### src/rtl/tx_resp_arbiter.sv
// Round-robin arbiter that merges ALU results and register-file read data onto
// the TX FIFO write port, splitting wide ALU results into two bytes (LSB first).
module tx_resp_arbiter #(
  parameter int Data_width = 8
) (
  input  logic                    CLK,
  input  logic                    RST,
  input  logic [2*Data_width-1:0] ALU_OUT,
  input  logic                    OUT_VALID,
  input  logic                    ALU_WIDE,
  input  logic [Data_width-1:0]   Rd_data,
  input  logic                    RdData_valid,
  input  logic                    FIFO_full,
  input  logic                    OVF_CLR,
  output logic [Data_width-1:0]   TX_p_data,
  output logic                    TX_d_valid,
  output logic                    busy,
  output logic                    OVF
);

  typedef enum logic [1:0] {
    IDLE,
    SEND_RF,
    SEND_ALU_LO,
    SEND_ALU_HI
  } state_t;

  state_t                  state_q, state_d;
  logic [2*Data_width-1:0] aluHold_q, aluHold_d;
  logic                    aluWide_q, aluWide_d;
  logic                    aluPend_q, aluPend_d;
  logic [Data_width-1:0]   rfHold_q, rfHold_d;
  logic                    rfPend_q, rfPend_d;
  logic                    lastGrantAlu_q, lastGrantAlu_d;
  logic                    ovf_q, ovf_d;
  logic [Data_width-1:0]   txData_q, txData_d;

  logic writeCommit;
  logic rfDone;
  logic aluDone;
  logic rfAccept;
  logic aluAccept;
  logic rfDrop;
  logic aluDrop;

  // A source's holding register frees in the same cycle its last byte is written,
  // so a back-to-back pulse from that source is accepted rather than dropped.
  assign writeCommit = (state_q != IDLE) && !FIFO_full;
  assign rfDone      = writeCommit && (state_q == SEND_RF);
  assign aluDone     = writeCommit && ((state_q == SEND_ALU_HI) ||
                                       ((state_q == SEND_ALU_LO) && !aluWide_q));
  assign rfAccept    = RdData_valid && (!rfPend_q || rfDone);
  assign aluAccept   = OUT_VALID && (!aluPend_q || aluDone);
  assign rfDrop      = RdData_valid && !rfAccept;
  assign aluDrop     = OUT_VALID && !aluAccept;

  assign TX_d_valid = writeCommit;
  assign TX_p_data  = txData_q;
  assign busy       = (state_q != IDLE) || aluPend_q || rfPend_q;
  assign OVF        = ovf_q;

  always_comb begin
    state_d        = state_q;
    aluHold_d      = aluHold_q;
    aluWide_d      = aluWide_q;
    aluPend_d      = aluPend_q;
    rfHold_d       = rfHold_q;
    rfPend_d       = rfPend_q;
    lastGrantAlu_d = lastGrantAlu_q;
    ovf_d          = ovf_q;
    txData_d       = txData_q;

    if (aluAccept) begin
      aluHold_d = ALU_OUT;
      aluWide_d = ALU_WIDE;
      aluPend_d = 1'b1;
    end else if (aluDone) begin
      aluPend_d = 1'b0;
    end

    if (rfAccept) begin
      rfHold_d = Rd_data;
      rfPend_d = 1'b1;
    end else if (rfDone) begin
      rfPend_d = 1'b0;
    end

    if (aluDrop || rfDrop) begin
      ovf_d = 1'b1;
    end else if (OVF_CLR) begin
      ovf_d = 1'b0;
    end

    // Output data is loaded on entry to each SEND state and zeroed on return to IDLE.
    case (state_q)
      IDLE: begin
        if (rfPend_q && (!aluPend_q || lastGrantAlu_q)) begin
          state_d        = SEND_RF;
          txData_d       = rfHold_q;
          lastGrantAlu_d = 1'b0;
        end else if (aluPend_q) begin
          state_d        = SEND_ALU_LO;
          txData_d       = aluHold_q[Data_width-1:0];
          lastGrantAlu_d = 1'b1;
        end
      end
      SEND_RF: begin
        if (writeCommit) begin
          state_d  = IDLE;
          txData_d = '0;
        end
      end
      SEND_ALU_LO: begin
        if (writeCommit) begin
          if (aluWide_q) begin
            state_d  = SEND_ALU_HI;
            txData_d = aluHold_q[2*Data_width-1:Data_width];
          end else begin
            state_d  = IDLE;
            txData_d = '0;
          end
        end
      end
      SEND_ALU_HI: begin
        if (writeCommit) begin
          state_d  = IDLE;
          txData_d = '0;
        end
      end
      default: begin
        state_d  = IDLE;
        txData_d = '0;
      end
    endcase
  end

  always_ff @(posedge CLK or negedge RST) begin
    if (!RST) begin
      state_q        <= IDLE;
      aluHold_q      <= '0;
      aluWide_q      <= 1'b0;
      aluPend_q      <= 1'b0;
      rfHold_q       <= '0;
      rfPend_q       <= 1'b0;
      lastGrantAlu_q <= 1'b1;
      ovf_q          <= 1'b0;
      txData_q       <= '0;
    end else begin
      state_q        <= state_d;
      aluHold_q      <= aluHold_d;
      aluWide_q      <= aluWide_d;
      aluPend_q      <= aluPend_d;
      rfHold_q       <= rfHold_d;
      rfPend_q       <= rfPend_d;
      lastGrantAlu_q <= lastGrantAlu_d;
      ovf_q          <= ovf_d;
      txData_q       <= txData_d;
    end
  end

  // A SEND state is only ever reached with its source's hold still pending.
  assert property (@(posedge CLK) disable iff (!RST)
    (state_q == IDLE) |-> (txData_q == '0));
  assert property (@(posedge CLK) disable iff (!RST)
    (state_q == SEND_RF) |-> rfPend_q);
  assert property (@(posedge CLK) disable iff (!RST)
    ((state_q == SEND_ALU_LO) || (state_q == SEND_ALU_HI)) |-> aluPend_q);

endmodule

### config.mk
export PLATFORM = ihp-sg13g2
export DESIGN_NAME = tx_resp_arbiter
export DESIGN_NICKNAME = d
export VERILOG_FILES = /design/src/rtl/tx_resp_arbiter.sv
export SDC_FILE = /design/constraint.sdc
export NUM_CORES = 1
export LEC_CHECK = 0
export BUFFER_PORTS_ARGS = -buffer_cell sg13g2_buf_4
export CAP_MARGIN = 20
export CORE_UTILIZATION = 30
export DETAILED_ROUTE_END_ITERATION = 6
export MAX_ROUTING_LAYER = Metal4
export SETUP_SLACK_MARGIN = 0.05
export SLEW_MARGIN = 20
export SYNTH_ARGS = -nofsm -noshare
export SYNTH_HDL_FRONTEND = slang
export SYNTH_SLANG_ARGS = --single-unit
### constraint.sdc
create_clock -name CLK -period 0.9 [get_ports CLK]
set_input_delay 0.135 -clock CLK [delete_from_list [all_inputs] [get_ports CLK]]
set_output_delay 0.135 -clock CLK [all_outputs]
set_load 0.02 [all_outputs]
## After elaboration in Yosys (flattened, before gate mapping)

Cells that the tools add are included.
W data, S select, Z words.

| storage, ports and cells | value |
|---|---|
| register bits | 39 |
| input port bits | 31 |
| output and inout port bits | 11 |
| word-level logic and storage cells | 66 |

| operators by class | value |
|---|---|
| equal/unequal tests | 6 |
| multiplexer cells | 20 |
| reductions and logical operators | 31 |

Operators by type and width:

| kind | number |
|---|---|
| $mux W8 | 5 |
| $pmux W8 S3 | 1 |
| $mux W2 | 5 |
| $reduce_bool A2 Y1 | 5 |
| $logic_and A1 B1 Y1 | 9 |
| $mux W1 | 8 |
| $logic_or A1 B1 Y1 | 7 |
| $logic_not A1 Y1 | 6 |
| $pmux W2 S3 | 1 |
| $eq A2 B2 Y1 const B | 2 |
| $ne A3 B3 Y1 const B | 1 |
| $reduce_and A3 Y1 | 1 |
| $eq A2 B1 Y1 const B | 1 |
| $logic_not A2 Y1 | 1 |
| $ne A2 B1 Y1 const B | 1 |
| $ne A2 B2 Y1 const B | 1 |
| $reduce_and A2 Y1 | 1 |
| $reduce_or A2 Y1 | 1 |

## Longest topological paths before layout

Gate-level depths: netlist (run 1).

| logic depth | value |
|---|---|
| depth in word-level cells | 10 |
| mapped depth | 6 |
| mapped depth without buffers | 4 |

## Worst setup path before layout (run 1)

OpenSTA, ideal clock, no wires.

| timing | value |
|---|---|
| path kind | reg-to-reg |
| from | register state_q[1] |
| to | register aluHold_q[12] |
| setup time | 0.118 ns |
| arrival time | 0.822 ns |
| required time | 0.782 ns |
| setup slack | -0.039 ns |
| cell stages (with the launch flop) | 7 |
| path buffers | 2 |
| clock period less this slack | 0.939 ns |
| cell sequence | dfrbpq_1 -> nand2b_1 -> o21ai_1 -> nand2_2 -> buf_8 -> buf_16 -> mux2_1 |

| between the ends | value |
|---|---|
| cells in the longest elaborated chain, start to end | 6 |
| elaborated cells on any way between the ends | 9 |
| those cells by class | eq/ne: 2; reduce/logical: 7 |

RTL lines:

| element | RTL line | source |
|---|---|---|
| start: declaration | 28 | `state_t state_q, state_d;` |
| start signal: assignment | 149 | `state_q <= state_d;` |
| $eq A2 B2 Y1 | 51 | `((state_q == SEND_ALU_LO) && !aluWide_q));` |
| $logic_and A1 B1 Y1 | 51 |  |
| $logic_or A1 B1 Y1 | 50 | `assign aluDone = writeCommit && ((state_q == SEND_ALU_HI) \|\|` |
| $logic_and A1 B1 Y1 (*) | 50 |  |
| $logic_or A1 B1 Y1 (*) | 53 | `assign aluAccept = OUT_VALID && (!aluPend_q \|\| aluDone);` |
| $logic_and A1 B1 Y1 (*) | 53 |  |
| end signal: assignment | 150 | `aluHold_q <= aluHold_d;` |
| end: declaration | 29 | `logic [2*Data_width-1:0] aluHold_q, aluHold_d;` |

Every way passes the cells marked *; elsewhere a longest branch is shown, timed or not.
A chain may end at the register's enable or synchronous reset.

## Worst setup path after layout (run 1)

| timing | value |
|---|---|
| from | register state_q[1] |
| to | output port busy |

| between the ends | value |
|---|---|
| cells in the longest elaborated chain, start to end | 3 |

RTL lines:

| element | RTL line | source |
|---|---|---|
| $reduce_bool A2 Y1 | 59 | `assign busy = (state_q != IDLE) \|\| aluPend_q \|\| rfPend_q;` |
| $logic_or A1 B1 Y1 (2 in series) | 59 |  |
| end: declaration | 17 | `output logic busy,` |

No other way between the ends.

==> results.cfg, run 1 <==
[critical_path]
start_kind = flop
path_max_fanout = 6
reg2reg_to = aluWide_q
worstPathArrival_ps = 820
endpoint_kind = output pin
worstRegToRegCells = 6
critPathKind = reg2out
crit_required_ps = 760
ff2ff_setup_slack_ps = -40
r2r_start = state_q[1]

[placement]
io_buffers = 41
place.gp.congestion = 0.585
dp_hpwl_um = 4270
dp_cells = 200

[drt]
detail-route-antenna-nets = 0
drt-initial-drc-count = 58
drc_errors = 0
vias = 1192
wl_per_cell_um = 24.9
first_pass_iters = 4
routed_wl_um = 5530
avgViaCountPerCell = 5.37

[sta]
worst-slew-pin-transition_ps = 165
fmax_mhz = 1040
rsz0062_at_grt = true
drv_fanout = 0
skew_ps = 2.80
slew_violations = 0
fin_crit_sh_pct = 107
finalHoldViolations = 0
setup_viol = 31
layout_setup_ws_ps = -59.4
period_minus_slack_ps = 959
tns_ps = -902
max-slew-margin-rel_pct = 93.4

[die]
coreArea_sq_mm = 0.00995
die_w_um = 137
pin_count = 42
rows = 26
dieArea_sq_mm = 0.0187
die_y_um = 137
start_util_pct = 31.2
n_tap_cell = 0

[cts]
clock_latency_ps = 220
cts_buffers = 9
clockBufferDepth = 2
clkTransAtPathRegs_ps = 40
clockRootBuffer = buf_4
holdBufCountCts = 0
htreeDepth = 3
cts_tree = done
cts_sinks = 39

[grt]
grt_pass1_wl_um = 8360
grt_antenna_before_repair = 0
track_usage_pct = 5.96
grt_max_degree = 9
grt_pass1_vias = 1407
gr-total-overflow = 0

[synthesis]
synth_area_leaders = dfrbpq_1, mux2_1, a22oi_1
synth_flop_cell = dfrbpq_1
yosys_warnings = 1
synth_cells = 137
yosysSeqAreaShare_pct = 61.5
synth_area_sq_mm = 0.00311
synth_common_cells = dfrbpq_1, mux2_1, a22oi_1
avgSynthCellArea_sq_um = 22.7
ys_seq_elements = 39
synth_area_leader_cell = dfrbpq_1
synth_top_area_share_pct = 61.5
syn_nets = 168
yosysUniqueCellTypes = 23
synth_most_common_cell = dfrbpq_1

[power_and_ir_drop]
comb_power_share_pct = 31.7
p_total_uw = 6790
pwr-share-clk_pct = 12.0
seq_power_share_pct = 56.3
intPower_uw = 5220
p_leak_uw = 0.385
swShare_pct = 23.1
p_switching_uw = 1570
p_per_area_mw_per_mm2 = 1580
irDropWorstVdd_uv = 14500

[cells_and_area]
fin_util_pct = 43.3
syn_to_final_growth_pct = 38.8
drive_above_1_share_pct = 42.3
final_cell_count_no_fill = 222
num_antenna_cells = 0
fillers = 602
fin_nets = 249

[hold_path]
hp-start = OUT_VALID
hold_depth = 2
hold_path.class = in2reg
holdPathEnd = aluPend_q

[run]
drv_cap = 0

[run_status]
violations = setup timing
status = finished with violations
-- cell usage in the layout, fill, tap and decap left out --
master / instances
buf_4: 49
dfrbpq_1: 36
buf_1: 26
mux2_1: 19
a22oi_1: 16
inv_1: 11
buf_8: 11
a21oi_2: 10
mux2_2: 7
nand2b_1: 5
o21ai_1: 4
nor2_1: 3
nand2_2: 3
nand2_1: 3
dfrbpq_2: 3
buf_2: 3
nor4_2: 1
inv_2: 1
nor2_2: 1
a21oi_1: 1
or2_1: 1
nor2b_2: 1
a21o_1: 1
a21o_2: 1
and3_2: 1
and2_2: 1
nand3b_1: 1
nand3_1: 1
buf_16: 1
-- how the worst max path moves through the flow --
| stage | cells after the start | endpoint | startpoint | slack (ps) |
|---|---|---|---|---|
| floorplan | 6 | aluHold_q[12] | state_q[1] | -5 |
| global placement | 6 | TX_p_data[3] | aluPend_q | -30 |
| detailed placement | 6 | TX_p_data[5] | aluPend_q | -50 |
| CTS | 6 | TX_p_data[6] | state_q[0] | -30 |
| global route | 5 | busy | state_q[1] | -120 |
| finish | 5 | busy | state_q[1] | -60 |
-- critical path: stages, from the launching register on --
cell,delay [ps]
dfrbpq_2,210
buf_1,80
nor4_2,100
buf_1,110
inv_2,30
buf_8,70
-- power groups by stage --
stage | clock network (uW) | registers, uW | logic [uW]
6_report | 817 | 3830 | 2150
5_1_grt | 921 | 3920 | 2340
4_1_cts | 842 | 3820 | 1980
3_5_place_dp | 0 | 3840 | 1860
3_3_place_gp | 0 | 3840 | 1830
2_1_floorplan | 0 | 3840 | 1140
-- area by class of cell --
cell class	instances	area [sq um]	area share (%)
inverters	11	61.7	1.43
clock buffers	14	167	3.87
flip-flops and latches	39	1920	44.4
multi-input cells	81	1100	25.5
clock inverters	1	5.44	0.126
repair buffers	76	1070	24.7
-- routing by layer --
metal / track usage, % / wire (um)
Metal5: - / 0
Metal4: 0 / 37
Metal3: 7.19 / 2570
Metal2: 10.3 / 2920
-- flip-flops by register name, summed over array words and instances, names as in the netlist --
signal	cells
OVF	1
rfPend_q	1
aluPend_q	1
lastGrantAlu_q	1
state_q	2
TX_p_data	8
aluHold_q	16
rfHold_q	8
aluWide_q	1
-- per-stage QoR --
stage / setup WS [ps] / area, sq um / hold slack [ps]
6_report: -59.4 / 4310 / 79.8
5_1_grt: -124 / 4310 / 55.9
4_1_cts: -34.9 / 4190 / 68.6
3_5_place_dp: -49.3 / 3900 / 298
3_3_place_gp: -28.9 / 3900 / 288
2_1_floorplan: -5.18 / 3110 / 232
-- what timing repair did --
action | 4_1_cts | 5_1_grt
pin swaps | 4 | 5
setup buffers | 5 | 4
resized for setup | 12 | 20
endpoints found under the setup margin | 36 | 38
-- kinds of logic after synthesis --
kind of cell | count (synthesis) | synth area share, %
AOI/OAI and AO/OA | 33 | 10.8
and+or+nand+nor | 22 | 6.48
muxes | 26 | 15.6
DFF | 39 | 61.5
buffers and inverters | 17 | 5.66
Note: power is estimated with default switching activity, not from simulation.
==> inputs of run 2 (changes only) <==
REMOVE_ABC_BUFFERS = 1   (was unset)
TNS_END_PERCENT = 30   (was unset)
==> run 2 against run 1 <==
Via count up 1.9%. Clock-buffer cell count down 5. Non-clock buffer count up 3. Flip-flop and latch count unchanged. Maximum frequency up 0.74%. First-iteration DRC count down 34%. The run still ends with setup timing unresolved.
==> results.cfg, run 2 (synthesis results as in run 1) <==
[run_status]
status = finished with violations
violations = setup timing

[hold_path]
holdPathEnd = aluPend_q
hold_depth = 2
hold_path.class = in2reg
hp-start = OUT_VALID

[sta]
layout_setup_ws_ps = -52.4
setup_viol = 26
fin_crit_sh_pct = 106
max-slew-margin-rel_pct = 91.2
rsz0062_at_grt = true
fmax_mhz = 1050
drv_fanout = 0
period_minus_slack_ps = 952
worst-slew-pin-transition_ps = 220
finalHoldViolations = 0
slew_violations = 0
skew_ps = 4.20

[die]
rows = 26
n_tap_cell = 0
start_util_pct = 31.2
coreArea_sq_mm = 0.00995
die_y_um = 137
pin_count = 42
die_w_um = 137
dieArea_sq_mm = 0.0187

[grt]
grt_pass1_wl_um = 9060
grt_antenna_before_repair = 0
gr-total-overflow = 0
grt_pass1_vias = 1396
grt_max_degree = 9
track_usage_pct = 6.52

[drt]
vias = 1215
wl_per_cell_um = 26.7
detail-route-antenna-nets = 0
first_pass_iters = 3
avgViaCountPerCell = 5.52
dr_wl_metal3_um = 2750
routed-wl-metal4_um = 18
wl_metal2_um = 3110
routed_wl_um = 5880
drc_errors = 0
drt-initial-drc-count = 38

[cells_and_area]
mostFrequentLayoutCells = buf_4, dfrbpq_1, buf_1, mux2_1, a22oi_1
final_common_cell = buf_4
num_antenna_cells = 0
regMostFlops = aluHold_q
drive_above_1_share_pct = 41.4
syn_to_final_growth_pct = 35.7
fillers = 598
largest_reg_flops = 16
final_cell_count_no_fill = 220
fin_nets = 252

[cts]
htreeDepth = 3
clockBufferDepth = 2
clkTransAtPathRegs_ps = 40
cts_sinks = 39
cts_buffers = 9
cts_tree = done
clockRootBuffer = buf_4
clock_latency_ps = 220

[critical_path]
endpoint_kind = flop
crit_required_ps = 1010
start_kind = flop
worstPathArrival_ps = 1060
r2r_start = state_q[1]
worstRegToRegCells = 6
reg2reg_to = aluHold_q[13]
path_max_fanout = 5
critPathKind = reg2reg
ff2ff_setup_slack_ps = -50

[power_and_ir_drop]
irDropWorstVdd_uv = 9790
p_per_area_mw_per_mm2 = 1600
p_leak_uw = 0.392

[run]
drv_cap = 0

[placement]
io_buffers = 41
place.gp.congestion = 0.624
dp_hpwl_um = 4480
dpl_worst_slack_ps = -93.1
dp_cells = 202
## run 2: cell types whose count changed in the layout (fill, tap and decap cells not counted), moves of 2 or more
cell / delta
a21oi_1: +2
a21oi_2: -2
buf_1: -4
buf_2: +4
buf_4: +2
buf_8: -3
## run 2: layout make-up
cell class                      count  area, sq um  area share, %
Sequential cell                    39         1910           45.4
Multi-Input combinational cell     81         1090           25.7
Timing Repair Buffer               79         1020           24.2
Inverter                           11         61.7           1.46
Clock buffer                        9          131           3.10
Clock inverter                      1         5.44          0.129
## run 2: how the worst max path moves through the flow
stage	from	end	slack [ps]	depth (start not counted)
detailed placement	state_q[1]	TX_p_data[1]	-90	5
global route	state_q[1]	aluHold_q[13]	-120	6
floorplan	state_q[1]	aluWide_q	-150	4
finish	state_q[1]	aluHold_q[13]	-50	6
CTS	state_q[1]	busy	-50	4
global placement	aluPend_q	TX_p_data[7]	-70	5
## run 2: routing by layer
layer | GRT usage, % | vias up | part of all wire (%)
Metal1 | - | 683 | -
Metal2 | 10.8 | 522 | 53
Metal4 | 0 | 0 | 0.31
Metal5 | - | - | 0
Metal3 | 8.22 | 10 | 47
## run 2: report_power, final
part / switching (uW) / total, uW / internal (uW)
sequential: 324 / 3820 / 3490
clock: 372 / 741 / 369
combinational: 882 / 2200 / 1320
## run 2: timing repair
action,4_1_cts,5_1_grt
setup buffers,6,2
hold buffers,0,0
endpoints found under the setup margin,35,37
hold endpoints to repair,0,0
pin swaps,8,5
resized for setup,19,3
## run 2: stage by stage
stage	hold WS [ps]	util, %	TNS (ps)	total power (uW)	area, sq um
after detailed placement	296	39.4	-1340	5820	3920
final	85.1	42.4	-555	6760	4220
after global placement	287	39.4	-885	5790	3920
after floorplan	232	-	-2390	4850	2990
after CTS	74.2	42.2	-798	6780	4200
after global routing	70.9	42.4	-2580	7130	4220
## run 2: worst max-delay path, stage by stage (launching register included)
cell,delay [ps]
dfrbpq_2,220
nand2b_1,70
o21ai_1,140
nand2_2,110
buf_2,100
buf_1,70
mux2_1,120
